## src/rtl/conv_layer_scheduler_if.sv

```systemverilog
// conv_layer_scheduler_if: command, store-done, datapath handshake and memory/MAC control bundle.
interface conv_layer_scheduler_if;
    logic        layer1_input_store_done;
    logic        layer1_weight_store_done;
    logic        layer1_bias_store_done;
    logic [1:0]  image_set_register_data_output;
    logic        dp_stall;
    logic        dp_done;
    logic        pixel_rd_en;
    logic [15:0] pixel_rd_addr;
    logic        pad_zero;
    logic [4:0]  weight_tap_idx;
    logic        mac_valid;
    logic        mac_first;
    logic        mac_last;
    logic [15:0] result_addr;
    logic        busy;
    logic        interrupt_register_write_signal;
    logic        interrupt_register_data_in;

    modport master (
        input  layer1_input_store_done, layer1_weight_store_done, layer1_bias_store_done,
        input  image_set_register_data_output, dp_stall, dp_done,
        output pixel_rd_en, pixel_rd_addr, pad_zero, weight_tap_idx,
        output mac_valid, mac_first, mac_last, result_addr, busy,
        output interrupt_register_write_signal, interrupt_register_data_in
    );

    modport slave (
        output layer1_input_store_done, layer1_weight_store_done, layer1_bias_store_done,
        output image_set_register_data_output, dp_stall, dp_done,
        input  pixel_rd_en, pixel_rd_addr, pad_zero, weight_tap_idx,
        input  mac_valid, mac_first, mac_last, result_addr, busy,
        input  interrupt_register_write_signal, interrupt_register_data_in
    );
endinterface

```

## src/rtl/conv_layer_scheduler.sv

```systemverilog
// conv_layer_scheduler: walks every output pixel of a 3x3 conv layer, issuing one tap per cycle
// (channel, ky, kx order) with zero padding at the image border, then waits for the datapath.
module conv_layer_scheduler #(
    parameter int IMG_W = 32,
    parameter int IN_CH = 3,
    parameter int TAPS  = 9
) (
    input  logic                   clk,
    input  logic                   rst,
    conv_layer_scheduler_if.master io
);
    localparam int CW  = $clog2(IMG_W);
    localparam int ICW = (IN_CH > 1) ? $clog2(IN_CH) : 1;
    localparam logic [1:0] IDLE = 2'd0, FETCH = 2'd1, WAIT_RES = 2'd2, DONE = 2'd3;
    localparam logic [4:0]     LAST_TAP = 5'(IN_CH * TAPS - 1);
    localparam logic [CW-1:0]  LAST_RC  = CW'(IMG_W - 1);
    localparam logic [ICW-1:0] LAST_IC  = ICW'(IN_CH - 1);
    localparam logic [CW+1:0]  W_L      = (CW + 2)'(IMG_W);
    localparam logic [15:0]    W_16     = 16'(IMG_W);
    localparam logic [15:0]    WW_16    = 16'(IMG_W * IMG_W);

    logic [1:0]     state_q, state_d;
    logic [CW-1:0]  r_q, r_d, c_q, c_d;
    logic [4:0]     tap_q, tap_d;
    logic [ICW-1:0] ic_q, ic_d;
    logic [1:0]     ky_q, ky_d, kx_q, kx_d;
    logic           in_rdy_q, in_rdy_d, w_rdy_q, w_rdy_d, b_rdy_q, b_rdy_d;
    logic           start, abort, issue, in_img, last_px;
    logic [CW+1:0]  row_s, col_s;

    assign start   = io.image_set_register_data_output == 2'b01;
    assign abort   = io.image_set_register_data_output == 2'b10 && state_q != IDLE;
    assign issue   = state_q == FETCH && !io.dp_stall;
    assign last_px = r_q == LAST_RC && c_q == LAST_RC;
    // Offsets wrap unsigned, so a -1 position becomes large and fails the bound test.
    assign row_s  = {2'b00, r_q} + {{CW{1'b0}}, ky_q} - {{(CW + 1){1'b0}}, 1'b1};
    assign col_s  = {2'b00, c_q} + {{CW{1'b0}}, kx_q} - {{(CW + 1){1'b0}}, 1'b1};
    assign in_img = row_s < W_L && col_s < W_L;

    assign io.busy           = state_q != IDLE;
    assign io.mac_valid      = issue;
    assign io.mac_first      = issue && tap_q == 5'd0;
    assign io.mac_last       = issue && tap_q == LAST_TAP;
    assign io.pad_zero       = issue && !in_img;
    assign io.pixel_rd_en    = issue && in_img;
    assign io.pixel_rd_addr  = io.pixel_rd_en ? 16'(ic_q) * WW_16 + 16'(row_s) * W_16 + 16'(col_s) : 16'd0;
    assign io.weight_tap_idx = state_q == FETCH ? tap_q : 5'd0;
    assign io.result_addr    = (state_q == FETCH || state_q == WAIT_RES) ? 16'(r_q) * W_16 + 16'(c_q) : 16'd0;
    assign io.interrupt_register_write_signal = state_q == DONE && !abort;
    assign io.interrupt_register_data_in      = io.interrupt_register_write_signal;

    always_comb begin
        state_d  = state_q;
        r_d      = r_q;
        c_d      = c_q;
        tap_d    = tap_q;
        ic_d     = ic_q;
        ky_d     = ky_q;
        kx_d     = kx_q;
        in_rdy_d = in_rdy_q | io.layer1_input_store_done;
        w_rdy_d  = w_rdy_q | io.layer1_weight_store_done;
        b_rdy_d  = b_rdy_q | io.layer1_bias_store_done;
        if (state_q == IDLE) begin
            if (start && in_rdy_d && w_rdy_d && b_rdy_d) begin
                state_d = FETCH;
                {r_d, c_d, tap_d, ic_d, ky_d, kx_d} = '0;
            end
        end else if (abort) begin
            state_d  = IDLE;
            {r_d, c_d, tap_d, ic_d, ky_d, kx_d} = '0;
            in_rdy_d = 1'b0;
        end else if (state_q == DONE) begin
            state_d = IDLE;
        end else if (issue) begin
            state_d = tap_q == LAST_TAP ? WAIT_RES : FETCH;
            tap_d   = tap_q == LAST_TAP ? 5'd0 : tap_q + 5'd1;
            kx_d    = kx_q == 2'd2 ? 2'd0 : kx_q + 2'd1;
            ky_d    = kx_q != 2'd2 ? ky_q : ky_q == 2'd2 ? 2'd0 : ky_q + 2'd1;
            ic_d    = (kx_q != 2'd2 || ky_q != 2'd2) ? ic_q : ic_q == LAST_IC ? '0 : ic_q + ICW'(1);
        end else if (state_q == WAIT_RES && io.dp_done) begin
            state_d  = last_px ? DONE : FETCH;
            c_d      = c_q == LAST_RC ? '0 : c_q + CW'(1);
            r_d      = c_q != LAST_RC ? r_q : r_q == LAST_RC ? '0 : r_q + CW'(1);
            in_rdy_d = last_px ? 1'b0 : in_rdy_d;
        end
    end

    always_ff @(posedge clk) begin
        if (rst) begin
            state_q  <= IDLE;
            r_q      <= '0;
            c_q      <= '0;
            tap_q    <= '0;
            ic_q     <= '0;
            ky_q     <= '0;
            kx_q     <= '0;
            in_rdy_q <= 1'b0;
            w_rdy_q  <= 1'b0;
            b_rdy_q  <= 1'b0;
        end else begin
            state_q  <= state_d;
            r_q      <= r_d;
            c_q      <= c_d;
            tap_q    <= tap_d;
            ic_q     <= ic_d;
            ky_q     <= ky_d;
            kx_q     <= kx_d;
            in_rdy_q <= in_rdy_d;
            w_rdy_q  <= w_rdy_d;
            b_rdy_q  <= b_rdy_d;
        end
    end
endmodule
```

## src/flat_wrapper.sv

```systemverilog
// flat-port wrapper written by rule: the top's interface ports become plain ports
module conv_layer_scheduler_flat 
#(
    parameter int IMG_W = 32,
    parameter int IN_CH = 3,
    parameter int TAPS  = 9
)
  (clk, rst, io_layer1_input_store_done, io_layer1_weight_store_done, io_layer1_bias_store_done, io_image_set_register_data_output, io_dp_stall, io_dp_done, io_pixel_rd_en, io_pixel_rd_addr, io_pad_zero, io_weight_tap_idx, io_mac_valid, io_mac_first, io_mac_last, io_result_addr, io_busy, io_interrupt_register_write_signal, io_interrupt_register_data_in);
  conv_layer_scheduler_if io_i ();
  input  logic clk;
  input  logic rst;
  input wire logic [$bits(io_i.layer1_input_store_done)-1:0] io_layer1_input_store_done;
  input wire logic [$bits(io_i.layer1_weight_store_done)-1:0] io_layer1_weight_store_done;
  input wire logic [$bits(io_i.layer1_bias_store_done)-1:0] io_layer1_bias_store_done;
  input wire logic [$bits(io_i.image_set_register_data_output)-1:0] io_image_set_register_data_output;
  input wire logic [$bits(io_i.dp_stall)-1:0] io_dp_stall;
  input wire logic [$bits(io_i.dp_done)-1:0] io_dp_done;
  output wire logic [$bits(io_i.pixel_rd_en)-1:0] io_pixel_rd_en;
  output wire logic [$bits(io_i.pixel_rd_addr)-1:0] io_pixel_rd_addr;
  output wire logic [$bits(io_i.pad_zero)-1:0] io_pad_zero;
  output wire logic [$bits(io_i.weight_tap_idx)-1:0] io_weight_tap_idx;
  output wire logic [$bits(io_i.mac_valid)-1:0] io_mac_valid;
  output wire logic [$bits(io_i.mac_first)-1:0] io_mac_first;
  output wire logic [$bits(io_i.mac_last)-1:0] io_mac_last;
  output wire logic [$bits(io_i.result_addr)-1:0] io_result_addr;
  output wire logic [$bits(io_i.busy)-1:0] io_busy;
  output wire logic [$bits(io_i.interrupt_register_write_signal)-1:0] io_interrupt_register_write_signal;
  output wire logic [$bits(io_i.interrupt_register_data_in)-1:0] io_interrupt_register_data_in;
  assign io_i.layer1_input_store_done = io_layer1_input_store_done;
  assign io_i.layer1_weight_store_done = io_layer1_weight_store_done;
  assign io_i.layer1_bias_store_done = io_layer1_bias_store_done;
  assign io_i.image_set_register_data_output = io_image_set_register_data_output;
  assign io_i.dp_stall = io_dp_stall;
  assign io_i.dp_done = io_dp_done;
  assign io_pixel_rd_en = io_i.pixel_rd_en;
  assign io_pixel_rd_addr = io_i.pixel_rd_addr;
  assign io_pad_zero = io_i.pad_zero;
  assign io_weight_tap_idx = io_i.weight_tap_idx;
  assign io_mac_valid = io_i.mac_valid;
  assign io_mac_first = io_i.mac_first;
  assign io_mac_last = io_i.mac_last;
  assign io_result_addr = io_i.result_addr;
  assign io_busy = io_i.busy;
  assign io_interrupt_register_write_signal = io_i.interrupt_register_write_signal;
  assign io_interrupt_register_data_in = io_i.interrupt_register_data_in;
  conv_layer_scheduler #(.IMG_W(IMG_W), .IN_CH(IN_CH), .TAPS(TAPS)) u_core (.clk(clk), .rst(rst), .io(io_i));
endmodule
```

## config.mk

```make
export PLATFORM = asap7
export DESIGN_NAME = conv_layer_scheduler_flat
export DESIGN_NICKNAME = d
export VERILOG_FILES = /design/src/rtl/conv_layer_scheduler_if.sv /design/src/rtl/conv_layer_scheduler.sv /design/src/flat_wrapper.sv
export SDC_FILE = /design/constraint.sdc
export NUM_CORES = 1
export LEC_CHECK = 0
export ABC_AREA = 1
export BUFFER_PORTS_ARGS = -buffer_cell BUFx2_ASAP7_75t_R
export CAP_MARGIN = 20
export CORE_MARGIN = 1
export CORE_UTILIZATION = 57
export CORNER = WC
export CTS_CLUSTER_DIAMETER = 50
export DETAILED_ROUTE_END_ITERATION = 7
export GPL_ROUTABILITY_DRIVEN = 0
export GPL_TIMING_DRIVEN = 0
export PLACE_DENSITY_LB_ADDON = 0.12
export SETUP_SLACK_MARGIN = 10.0
export SYNTH_ARGS = -nofsm -noshare
export SYNTH_HDL_FRONTEND = slang
export SYNTH_SLANG_ARGS = --single-unit
```

## constraint.sdc

```tcl
# times in ps, capacitances in fF
create_clock -name clk -period 855 [get_ports clk]
set_input_delay 128.25 -clock clk [delete_from_list [all_inputs] [get_ports clk]]
set_output_delay 128.25 -clock clk [all_outputs]
set_load 5 [all_outputs]
```

## After elaboration in Yosys (flattened, before gate mapping)

Cells that the tools add are included.
W data, S select, Z words.

| word-level totals | value |
|---|---|
| bits in registers | 26 |
| bits in latches | 0 |
| bits in writable memories | 0 |
| ROM bits | 0 |
| input bits | 9 |
| output and inout port bits | 45 |
| word-level logic and storage cells | 132 |
| memories | 0 |

| cells by class | value |
|---|---|
| add/sub/neg operators | 13 |
| $mul | 0 |
| divide/modulo/power cells | 0 |
| order comparisons | 2 |
| equal/unequal tests | 20 |
| shift operators | 0 |
| multiplexer cells | 54 |
| bitwise operators | 3 |
| reduce and logical (&&, ||, !) cells | 30 |

Operators with widths:

| cell | count |
|---|---|
| $mux W5 | 20 |
| $mux W2 | 26 |
| $mux W16 | 2 |
| $add A16 B7 Y16 | 1 |
| $add A5 B1 Y5 const B | 3 |
| $eq A5 B5 Y1 const B | 3 |
| $lt A7 B6 Y1 const B | 2 |
| $sub A7 B1 Y7 const B | 2 |
| $add A12 B12 Y13 | 1 |
| $logic_and A1 B1 Y1 | 13 |
| $add A5 B2 Y6 | 2 |
| $eq A2 B2 Y1 const B | 6 |
| $reduce_and A4 Y1 | 3 |
| $add A10 B5 Y11 | 1 |
| $ne A3 B1 Y1 const B | 3 |
| $add A2 B1 Y2 const B | 3 |
| $mux W1 | 6 |
| $ne A2 B2 Y1 const B | 3 |
| $ne A3 B2 Y1 const B | 2 |
| $reduce_bool A3 Y1 | 2 |
| $logic_not A5 Y1 | 1 |
| $ne A5 B5 Y1 const B | 1 |
| $reduce_and A5 Y1 | 1 |
| $reduce_bool A5 Y1 | 1 |
| other kinds (8) | 14 |

## Depth between registers and ports, before layout

Gate-level depths: netlist of run 1.

| depth | value |
|---|---|
| word-level depth | 8 |
| depth in mapped cells | 15 |
| mapped depth without buffers | 14 |

## Worst setup path before layout of run 1

No wires, ideal clock.

| timing | value |
|---|---|
| path type | register -> output |
| start point | reg u_core.kx_q[0] |
| end point | out io_pixel_rd_addr[9] |
| arrival time | 661.5 ps |
| required time | 726.8 ps |
| setup slack | 65.2 ps |
| cell stages (with the launch flop) | 14 |
| buffers on the path | 0 |
| path through | DFFHQNx1 > INVx1 > NAND2x1 > FAx1 > INVx1 > NAND3x1 > NOR2x1 > AOI21x1 > AO21x1 > FAx1 > NAND2x1 > NOR2x1 > NOR2x1 > NOR2x1 |

| on the way | value |
|---|---|
| cells in the longest elaborated chain, start to end | 6 |
| elaborated cells on any way between the ends | 7 |
| those cells by class | add/sub (3); order compare (1); mux (1); reduce/logical (2) |

RTL lines:

| what | line | text |
|---|---|---|
| start: declaration | conv_layer_scheduler.sv:26 | `logic [1:0] ky_q, ky_d, kx_q, kx_d;` |
| start signal: assignment | conv_layer_scheduler.sv:107 | `kx_q <= kx_d;` |
| $add A5 B2 Y6 * | conv_layer_scheduler.sv:37 | `assign col_s = {2'b00, c_q} + {{CW{1'b0}}, kx_q} - {{(CW + 1){1'b0}}, 1'b1};` |
| $sub A7 B1 Y7 * | conv_layer_scheduler.sv:37 |  |
| parallel branches: the longest is 3 deep, another holds $add A16 B7 Y16 | n/a |  |
| $mux W16 * | conv_layer_scheduler.sv:46 | `assign io.pixel_rd_addr = io.pixel_rd_en ? 16'(ic_q) * WW_16 + 16'(row_s) * W_16 + 16'(col_s) : 16'd0;` |
| end: declaration | flat_wrapper.sv:19 | `output wire logic [$bits(io_i.pixel_rd_addr)-1:0] io_pixel_rd_addr;` |

Mark *: on every way between the ends.

## Final worst setup path of run 1

| timing | value |
|---|---|
| start point | reg u_core.c_q[0] |
| end point | out io_pixel_rd_addr[9] |

| on the way | value |
|---|---|
| cells in the longest elaborated chain, start to end | 6 |
| elaborated cells on any way between the ends | 7 |
| those cells by class | add/sub (3); order compare (1); mux (1); reduce/logical (2) |

RTL lines:

| what | line | text |
|---|---|---|
| start: declaration | conv_layer_scheduler.sv:23 | `logic [CW-1:0] r_q, r_d, c_q, c_d;` |
| start signal: assignment | conv_layer_scheduler.sv:92 | `c_q <= '0;` |
| start signal: assignment | conv_layer_scheduler.sv:103 | `c_q <= c_d;` |
| $add A5 B2 Y6 * | conv_layer_scheduler.sv:37 |  |
| $sub A7 B1 Y7 * | conv_layer_scheduler.sv:37 |  |
| parallel branches: the longest is 3 deep, another holds $add A16 B7 Y16 | n/a |  |
| $mux W16 * | conv_layer_scheduler.sv:46 |  |

Marks and branches as above.

==> results.yml, run 1 <==
run_status:
  status: "complete, no violations"
pwr:
  p_int_mw: 0.0528
  switching_share: 0.419
  pwr-share-seq: 0.348
  pwr-share-clk: 0.143
  p_per_area_nw_per_um2: 2140
  pwr-share-comb: 0.509
  p_leak_nw: 596
  power_switching_mw: 0.0385
  irDropWorstVdd_mv: 0.663
synth:
  syn_area_um2: 36.4
  ys_ff_latch: 26
  netlist_instances: 314
  synth_cell_types: 34
  yosys_warnings: 1
  seq_area_frac_synth: 0.208
  syn_avg_cell_area_um2: 0.116
global_route:
  grt-ovfl-total: 0
  grt_pass1_vias: 2548
  grt_start_max_net_pins: 15
  grt_pass1_wl_um: 1040
  grt.total_usage: 0.0782
cells_and_area:
  fin_cells: 439
  diodes: 0
  nNetsFinal: 394
  syn_to_final_growth_pct: 18.1
  fin_util: 0.692
  layout-drive-gt1-share: 0.388
  final_cell_mix: "BUFx2 (73), INVx1 (38), NOR2x1 (38), NAND2x1 (27), DFFHQNx1 (26)"
  mostFrequentLayoutCell: "BUFx2"
floorplanning:
  rows: 29
  io_pins: 54
  die_area_um2: 99.8
  die_y_um: 9.99
  initial_core_util: 0.586
  core_area_um2: 62.2
  die_width_um: 9.99
clocking:
  h-tree-depth: 1
  cts-root-buf: "BUFx2"
  clk_pin_slew_worst_paths_ps: 70
  cts.path.max_buffers: 2
  cts_tree: "built"
  clock_latency_ps: 76
  cts.sink_count: 26
  cts_inserted_buffers: 3
  holdBufCountCts: 0
placed_design:
  port_buffers: 42
  place_inst: 423
  hpwl_um: 518
drt:
  wl_per_cell_um: 1.41
  wl_m3_um: 307
  wirelength_um: 618
  remaining_drc_errors: 0
  wl_m2_um: 242
  initialDrtViolationCount: 39
  drtPass1Iterations: 2
  vias: 2621
  antenna_left: 0
  m4_length_um: 52
  avgViaCountPerCell: 5.97
hold_path:
  hold_class: "input pin to flop"
critical_path:
  cp.required_ps: 727
  critPathCaptureType: "output pin"
  crit_top_cell: "NOR2x1"
  arrival_ps: 684
  cpPeakStageDelay_ps: 94
  cp_slowest_cell: "DFFHQNx1"
  crit_fanout: 3
  cp-start-kind: "flop"
  timing_worst_setup_path_type: "flop to output pin"
  cp_cell_sequence: "BUFx6f, INVx3, NAND2x1, FAx1, BUFx3, NAND2x2, XOR2x2, NOR2x2, AOI21x1, AO21x1, FAx1, NAND2x1, NOR2x1, NOR2x1, NOR2x1, BUFx3"
  critPathTopFamily: "simple AND/OR/NAND/NOR gates"
  worst-path-buf-inv: 4
sta:
  worstMarginPinSlew_ps: 114
  finalHoldViolCount: 0
  drv_slew: 0
  fmax_mhz: 1230
  relSlewSlack: 0.644
  post-route-period-util: 0.950
  layout_min_cycle_time_ps: 812
  setup_viol_count_final: 0
  fin_hold_ws_ps: 57.1
  finClkSkew_ps: 8.20
  rsz0062_at_grt: "false"
job:
  maxCapViolations: 0
worst register-to-register path, stage delays in order (launching register included):
cell and delay [ps]:
DFFHQNx1 134, INVx4 27, NAND2x2 32, NOR2x2 54, INVx5 27, NAND2x2 36, INVx4 19, NOR2x2 35
OA21x2 44, OA21x2 31
synthesized netlist by cell type:
cell / count / area (um^2)
AND2x2: 4 / 0.350
AND3x1: 10 / 0.875
AND4x1: 1 / 0.102
AND4x2: 1 / 0.117
AND5x1: 1 / 0.117
AO21x1: 12 / 1.05
AOI211x1: 6 / 1.05
AOI21x1: 25 / 2.92
BUFx12f: 1 / 0.262
BUFx2: 20 / 1.46
BUFx3: 1 / 0.0875
BUFx6f: 3 / 0.437
DFFHQNx1: 26 / 7.58
FAx1: 3 / 0.612
INVx1: 40 / 1.75
INVx2: 5 / 0.292
INVx4: 2 / 0.175
INVx5: 1 / 0.102
NAND2x1: 28 / 2.45
NAND2x2: 4 / 0.583
NAND3x1: 7 / 1.12
NAND3x2: 2 / 0.583
NOR2x1: 39 / 3.41
NOR2x2: 10 / 1.46
NOR3x1: 3 / 0.481
OA211x2: 2 / 0.233
OA21x2: 16 / 1.63
OAI21x1: 14 / 1.63
OAI22x1: 1 / 0.146
OR3x1: 10 / 0.875
TIELOx1: 1 / 0.0437
XNOR2x1: 1 / 0.175
XNOR2x2: 1 / 0.160
XOR2x2: 13 / 2.08
metrics by stage:
| stage | instance area, um^2 | setup slack [ps] | power [mW] | setup TNS [ps] |
|---|---|---|---|---|
| after floorplan | 36.8 | 65.2 | 0.0722 | 0 |
| after global placement | 41.6 | -11.9 | 0.0767 | -19.3 |
| after detailed placement | 41.6 | -21.5 | 0.0769 | -36.8 |
| after CTS | 42.6 | 12.4 | 0.0904 | 0 |
| after global routing | 43.0 | 9.72 | 0.0951 | 0 |
| final | 43.0 | 42.6 | 0.0919 | 0 |
cell families after synthesis:
kind of cell / after synthesis / share of synthesized area
buffers and inverters: 73 / 0.125
XOR/XNOR: 15 / 0.0665
adder cells (fa/ha/maj): 3 / 0.0168
AO/OA/AOI/OAI: 76 / 0.238
flip-flops: 26 / 0.208
other: 1 / 0.00120
AND/OR/NAND/NOR: 120 / 0.344
cell type report:
type                       instances  area [um^2]
sequential                        26         7.58
inverter                          48         2.36
buffer                            25         2.25
multi-input combinational        214         24.3
clock buffer                       4        0.335
timing repair buffer              54         3.99
fill                             384         19.2
tap                               58         1.69
tie                               10        0.437
what timing repair did:
action                                  4_1_cts  5_1_grt
endpoints found under the setup margin       12        2
resized for setup                             1        7
setup buffers                                 9        3
pin swaps                                     7        9
worst paths after layout:
kind / startpoint / endpoint / slack (ps) / cells after the start
min: rst / u_core.tap_q[1] / 57 / 2
min reg2reg: u_core.c_q[4] / u_core.c_q[4] / 100 / 1
max: u_core.c_q[0] / io_pixel_rd_addr[9] / 43 / 16
max reg2reg: u_core.state_q[0] / u_core.kx_q[1] / 397 / 9
power by group through the flow:
| stage | Combinational, mW | Clock [mW] | Sequential [mW] |
|---|---|---|---|
| after floorplan | 0.0391 | 0 | 0.0331 |
| after global placement | 0.0434 | 0 | 0.0333 |
| after detailed placement | 0.0435 | 0 | 0.0333 |
| after CTS | 0.0453 | 0.0132 | 0.0319 |
| after global routing | 0.0490 | 0.0141 | 0.0321 |
| final | 0.0468 | 0.0131 | 0.0320 |
registers in the layout, indices dropped and copies added (netlist names):
signal           count
u_core.w_rdy_q       1
u_core.r_q           5
u_core.c_q           5
u_core.in_rdy_q      1
u_core.ky_q          2
u_core.state_q       2
u_core.tap_q         5
u_core.kx_q          2
u_core.ic_q          2
u_core.b_rdy_q       1
metal layers:
layer	track usage	vias up	part of all wire
M6	0	0	0
M7	0	-	0
M5	0.0189	0	0.026
M3	0.171	111	0.50
M4	0.0214	19	0.084
M2	0.163	1385	0.39
M1	-	1106	-
(Power assumes the default switching activity.)
==> run 2, diff against run 1 <==
--- a/config.mk
+++ b/config.mk
@@ -9,11 +9,11 @@
 export BUFFER_PORTS_ARGS = -buffer_cell BUFx2_ASAP7_75t_R
 export CAP_MARGIN = 20
 export CORE_MARGIN = 1
-export CORE_UTILIZATION = 57
+export CORE_UTILIZATION = 51
 export CORNER = WC
 export CTS_CLUSTER_DIAMETER = 50
 export DETAILED_ROUTE_END_ITERATION = 7
-export GPL_ROUTABILITY_DRIVEN = 0
+export GPL_ROUTABILITY_DRIVEN = 1
 export GPL_TIMING_DRIVEN = 0
 export PLACE_DENSITY_LB_ADDON = 0.12
 export SETUP_SLACK_MARGIN = 10.0
==> run 2 against run 1 <==
- critical path depth is 1 lower
- global-route usage is 0.43 points lower
- highest routed layer unchanged
- maximum frequency is 1.0% higher
- clock power hardly changed
- flip-flop and latch count stayed put
- largest power group unchanged
- critical endpoint unchanged
- final cell count is 0.91% higher
==> results.yml, run 2 (same netlist as run 1, synthesis figures left out) <==
cells_and_area:
  final_cell_mix: "BUFx2 (74), NOR2x1 (39), INVx1 (38), NAND2x1 (28), DFFHQNx1 (26)"
  fin_util: 0.635
  fillers: 416
  syn_to_final_growth_pct: 18.3
  diodes: 0
  top_regs: "u_core.c_q: 5 flops, u_core.r_q: 5 flops, u_core.tap_q: 5 flops"
  layout-drive-gt1-share: 0.386
  design_area_um2: 43.1
  mostFrequentLayoutCell: "BUFx2"
  fin_cells: 443
  nNetsFinal: 396
  multiInputGateArea_um2: 24.2
  regArea_um2: 7.58
sta:
  fin_setup_tns_ps: 0
  setup_viol_count_final: 0
  worstMarginPinSlew_ps: 115
  post-route-period-util: 0.941
  fmax_mhz: 1240
  drv_slew: 0
  finClkSkew_ps: 7.82
  finalHoldViolCount: 0
  rsz0062_at_grt: "false"
  relSlewSlack: 0.642
  layout_min_cycle_time_ps: 804
clocking:
  holdBufCountCts: 0
  cts_inserted_buffers: 3
  cts_tree: "built"
  clk_pin_slew_worst_paths_ps: 71
  cts-root-buf: "BUFx2"
  cts.sink_count: 26
  clock_latency_ps: 76
  h-tree-depth: 1
  cts.path.max_buffers: 2
pwr:
  pwr-share-clk: 0.144
  p_total_mw: 0.0914
  irDropWorstVdd_mv: 0.621
  power_switching_mw: 0.0383
  p_int_mw: 0.0525
  pwr-share-seq: 0.349
  pwr-share-comb: 0.506
  switching_share: 0.419
  p_per_area_nw_per_um2: 2120
  p_leak_nw: 597
hold_path:
  worstHoldPathCells: 2
  hold_start: "rst"
  min_to: "u_core.tap_q[1]"
  hold_class: "input pin to flop"
floorplanning:
  core_area_um2: 67.8
  die_width_um: 10.4
  io_pins: 54
  die_y_um: 10.4
  die_area_um2: 109
  rows: 30
  initial_core_util: 0.537
drt:
  wl_per_cell_um: 1.43
  wl_m3_um: 314
  avgViaCountPerCell: 5.91
  remaining_drc_errors: 0
  antenna_left: 0
  initialDrtViolationCount: 31
  vias: 2620
  m4_length_um: 46
  drtPass1Iterations: 2
  wirelength_um: 635
  wl_m2_um: 257
critical_path:
  crit_fanout: 4
  cp-start-kind: "flop"
  r2r-end: "u_core.kx_q[1]"
  arrival_ps: 676
  timing_worst_setup_path_type: "flop to output pin"
  rr_worst_depth: 9
  r2r_setup_slack_ps: 399
  cp.required_ps: 727
  r2r_start: "u_core.state_q[0]"
  critPathCaptureType: "output pin"
global_route:
  grt_pass1_vias: 2520
  grt_pass1_wl_um: 1090
  grt.total_usage: 0.0739
  grt-ovfl-total: 0
  grt_start_max_net_pins: 15
placed_design:
  hpwl_um: 531
  placed_area_um2: 41.6
  place_inst: 425
  gp_congestion: 0.530
  port_buffers: 42
job:
  maxCapViolations: 0
run_status:
  status: "complete, no violations"
-- run 2: metal layers --
| metal | GRT usage | part of all wire | vias to the layer above |
|---|---|---|---|
| M5 | 0.0176 | 0.025 | 0 |
| M1 | - | - | 1110 |
| M7 | 0 | 0 | - |
| M4 | 0.0184 | 0.072 | 27 |
| M2 | 0.163 | 0.40 | 1370 |
| M3 | 0.158 | 0.49 | 113 |
| M6 | 0 | 0 | 0 |
-- run 2: how the worst max path moves through the flow --
stage / start / endpoint / slack (ps) / cells after the start
after floorplan: u_core.kx_q[0] / io_pixel_rd_addr[9] / 65 / 13
after global routing: u_core.r_q[1] / io_pixel_rd_addr[11] / 10 / 10
after CTS: u_core.c_q[0] / io_pixel_rd_addr[9] / 14 / 16
after detailed placement: u_core.kx_q[0] / io_pixel_rd_addr[9] / -19 / 14
final: u_core.kx_q[0] / io_pixel_rd_addr[9] / 51 / 15
after global placement: u_core.kx_q[0] / io_pixel_rd_addr[9] / -13 / 14
-- run 2: final cells by class --
| class | count | share of cell area |
|---|---|---|
| tie cells | 10 | 0.0102 |
| well taps | 60 | 0.0406 |
| clock buffers | 4 | 0.00779 |
| plain buffers | 25 | 0.0521 |
| inverters | 48 | 0.0545 |
| flip-flops and latches | 26 | 0.176 |
| multi-input cells | 214 | 0.562 |
| repair buffers | 56 | 0.0965 |
-- run 2: power groups by stage --
stage	Clock, mW	Sequential [mW]	Combinational, mW
floorplan	0	0.0331	0.0391
global placement	0	0.0333	0.0434
detailed placement	0	0.0334	0.0437
CTS	0.0135	0.0319	0.0458
global route	0.0143	0.0321	0.0488
finish	0.0132	0.0319	0.0463
-- run 2: worst max-delay path, stage by stage (launching register included) --
cell,delay (ps)
DFFHQNx1,94
INVx1,39
NAND2x1,28
FAx1,52
BUFx3,49
NAND2x2,16
XOR2x2,56
NOR2x1,24
BUFx3,34
NAND2x1,23
FAx1,40
NAND2x1,36
NOR2x1,30
NOR2x1,23
NOR2x1,17
BUFx3,39
-- run 2: what timing repair did --
| action | 4_1_cts | 5_1_grt |
|---|---|---|
| pin swaps | 5 | 7 |
| setup endpoints to repair | 12 | 3 |
| endpoints found under the hold margin | 0 | 0 |
| setup buffers | 7 | 7 |
| resized for setup | 0 | 4 |
-- run 2: stage by stage --
stage,hold slack [ps],setup slack [ps]
2_1_floorplan,94.2,65.2
3_3_place_gp,102,-12.9
3_5_place_dp,102,-18.7
4_1_cts,57.6,13.9
5_1_grt,52.8,10.1
6_report,59.8,50.8
==> run 3, diff against run 2 <==
--- a/config.mk
+++ b/config.mk
@@ -8,6 +8,7 @@
 export ABC_AREA = 1
 export BUFFER_PORTS_ARGS = -buffer_cell BUFx2_ASAP7_75t_R
 export CAP_MARGIN = 20
+export CORE_ASPECT_RATIO = 0.75
 export CORE_MARGIN = 1
 export CORE_UTILIZATION = 51
 export CORNER = WC
==> run 3 against run 2 <==
- die area increased by 0.34%
- routed wire length increased by 5.0%
- critical endpoint unchanged
- critical path type unchanged
- largest power group unchanged
- via count increased by 3.3%
- global-route usage increased by 0.24 points
- clock skew increased by 0.12 ps
- power increased by 0.81%
- clock power decreased by 6%
==> results.yml, run 3 (same netlist as run 1, synthesis figures left out) <==
run_status:
  status: "complete, no violations"
critical_path:
  rr_worst_depth: 9
  critPathTopFamily: "simple AND/OR/NAND/NOR gates"
  timing_worst_setup_path_type: "flop to output pin"
  r2r_start: "u_core.state_q[0]"
  r2r_setup_slack_ps: 392
  cp-start-kind: "flop"
  cpPeakStageDelay_ps: 102
  r2r-end: "u_core.kx_q[0]"
  cp.required_ps: 727
  critPathCaptureType: "output pin"
  cp-startpoint: "u_core.kx_q[0]"
  crit_fanout: 4
  worst-path-buf-inv: 4
  arrival_ps: 674
  cp_slowest_cell: "DFFHQNx1"
  cp_cell_sequence: "INVx2, NAND2x1, FAx1, BUFx3, BUFx2, NOR2x1, AOI21x1, AOI21x1, AO21x1, FAx1, NAND2x1, NOR2x1, NOR2x1, NOR2x1, BUFx3"
  crit_top_cell: "NOR2x1"
sta:
  relSlewSlack: 0.635
  layout_min_cycle_time_ps: 803
  post-route-period-util: 0.939
  fin_setup_tns_ps: 0
  rsz0062_at_grt: "false"
  worst_slack_ps: 52.5
  drv_slew: 0
  fmax_mhz: 1250
  finClkSkew_ps: 7.94
  setup_viol_count_final: 0
  worstMarginPinSlew_ps: 117
  finalHoldViolCount: 0
drt:
  avgViaCountPerCell: 6.24
  wirelength_um: 667
  initialDrtViolationCount: 38
  remaining_drc_errors: 0
  drtPass1Iterations: 4
  wl_per_cell_um: 1.54
  antenna_left: 0
  vias: 2707
clocking:
  cts.path.max_buffers: 2
  cts-root-buf: "BUFx2"
  clk_pin_slew_worst_paths_ps: 73
  cts.sink_count: 26
  h-tree-depth: 1
  cts_inserted_buffers: 3
  cts_tree: "built"
  clock_latency_ps: 78
floorplanning:
  die_area_um2: 110
  io_pins: 54
  die_y_um: 9.32
  rows: 26
  initial_core_util: 0.534
  die_width_um: 11.8
  core_area_um2: 68.2
cells_and_area:
  final_cell_mix: "BUFx2 (74), NOR2x1 (39), INVx1 (38), NAND2x1 (27), DFFHQNx1 (26)"
  mostFrequentLayoutCell: "BUFx2"
  fillers: 394
  layout-drive-gt1-share: 0.387
  nNetsFinal: 395
  fin_cells: 434
  top_regs: "u_core.c_q: 5 flops, u_core.r_q: 5 flops, u_core.tap_q: 5 flops"
  diodes: 0
  syn_to_final_growth_pct: 17.3
pwr:
  switching_share: 0.429
  pwr-share-comb: 0.518
  power_switching_mw: 0.0395
  pwr-share-clk: 0.134
  irDropWorstVdd_mv: 0.804
  pwr-share-seq: 0.347
  p_int_mw: 0.0520
  p_leak_nw: 592
  p_per_area_nw_per_um2: 2160
job:
  maxCapViolations: 0
placed_design:
  port_buffers: 42
  hpwl_um: 548
  gp_congestion: 0.549
  dp_slack_ps: -18.4
  place_inst: 417
hold_path:
  worstHoldPathCells: 2
  min_to: "u_core.tap_q[1]"
  hold_class: "input pin to flop"
  hold_start: "rst"
global_route:
  grt_pass1_wl_um: 1110
  grt.total_usage: 0.0764
  grt_pass1_vias: 2565
  grt_start_max_net_pins: 16
  grt-ovfl-total: 0
==> run 3: metal layers <==
metal | vias to the layer above | wire length (um) | track usage
M2 | 1409 | 280 | 0.185
M6 | 0 | 0 | 0
M7 | - | 0 | 0
M5 | 0 | 22 | 0.0172
M1 | 1109 | - | -
M4 | 42 | 60 | 0.0243
M3 | 147 | 304 | 0.145
==> run 3: how the worst max path moves through the flow <==
stage	to	slack [ps]	cells past startpoint
after floorplan	io_pixel_rd_addr[9]	65	13
after global placement	io_pixel_rd_addr[9]	-13	14
after detailed placement	io_pixel_rd_addr[9]	-18	14
after CTS	io_pixel_rd_addr[9]	17	16
after global routing	io_pixel_rd_addr[9]	14	15
final	io_pixel_rd_addr[9]	52	15
==> run 3: what timing repair did <==
item | 4_1_cts | 5_1_grt
hold buffers | 0 | 0
setup buffers | 9 | 5
setup endpoints to repair | 12 | 3
gates resized for setup | 2 | 3
pin swaps | 8 | 6
==> run 3: cell type report <==
class / instances / area (um^2) / share of cell area
sequential: 26 / 7.58 / 0.178
inverter: 48 / 2.35 / 0.0550
tap: 52 / 1.52 / 0.0355
timing repair buffer: 56 / 4.16 / 0.0973
clock buffer: 3 / 0.219 / 0.00512
tie: 10 / 0.437 / 0.0102
clock inverter: 1 / 0.0729 / 0.00171
multi-input combinational: 214 / 24.3 / 0.568
buffer: 24 / 2.10 / 0.0492
==> run 3: metrics by stage <==
stage,hold WS (ps),power (mW),area [um^2],util
after global routing,50.4,0.0956,42.7,0.626
after global placement,100,0.0769,41.4,0.606
after detailed placement,97.1,0.0772,41.4,0.606
after CTS,53.8,0.0908,42.4,0.621
after floorplan,94.2,0.0722,36.8,-
final,55.0,0.0922,42.7,0.626
==> run 3: power by group through the flow <==
| stage | Combinational [mW] | Sequential [mW] | Clock (mW) |
|---|---|---|---|
| final | 0.0478 | 0.0320 | 0.0124 |
| after global routing | 0.0501 | 0.0322 | 0.0134 |
| after CTS | 0.0463 | 0.0320 | 0.0126 |
| after detailed placement | 0.0439 | 0.0333 | 0 |
| after global placement | 0.0436 | 0.0333 | 0 |
| after floorplan | 0.0391 | 0.0331 | 0 |
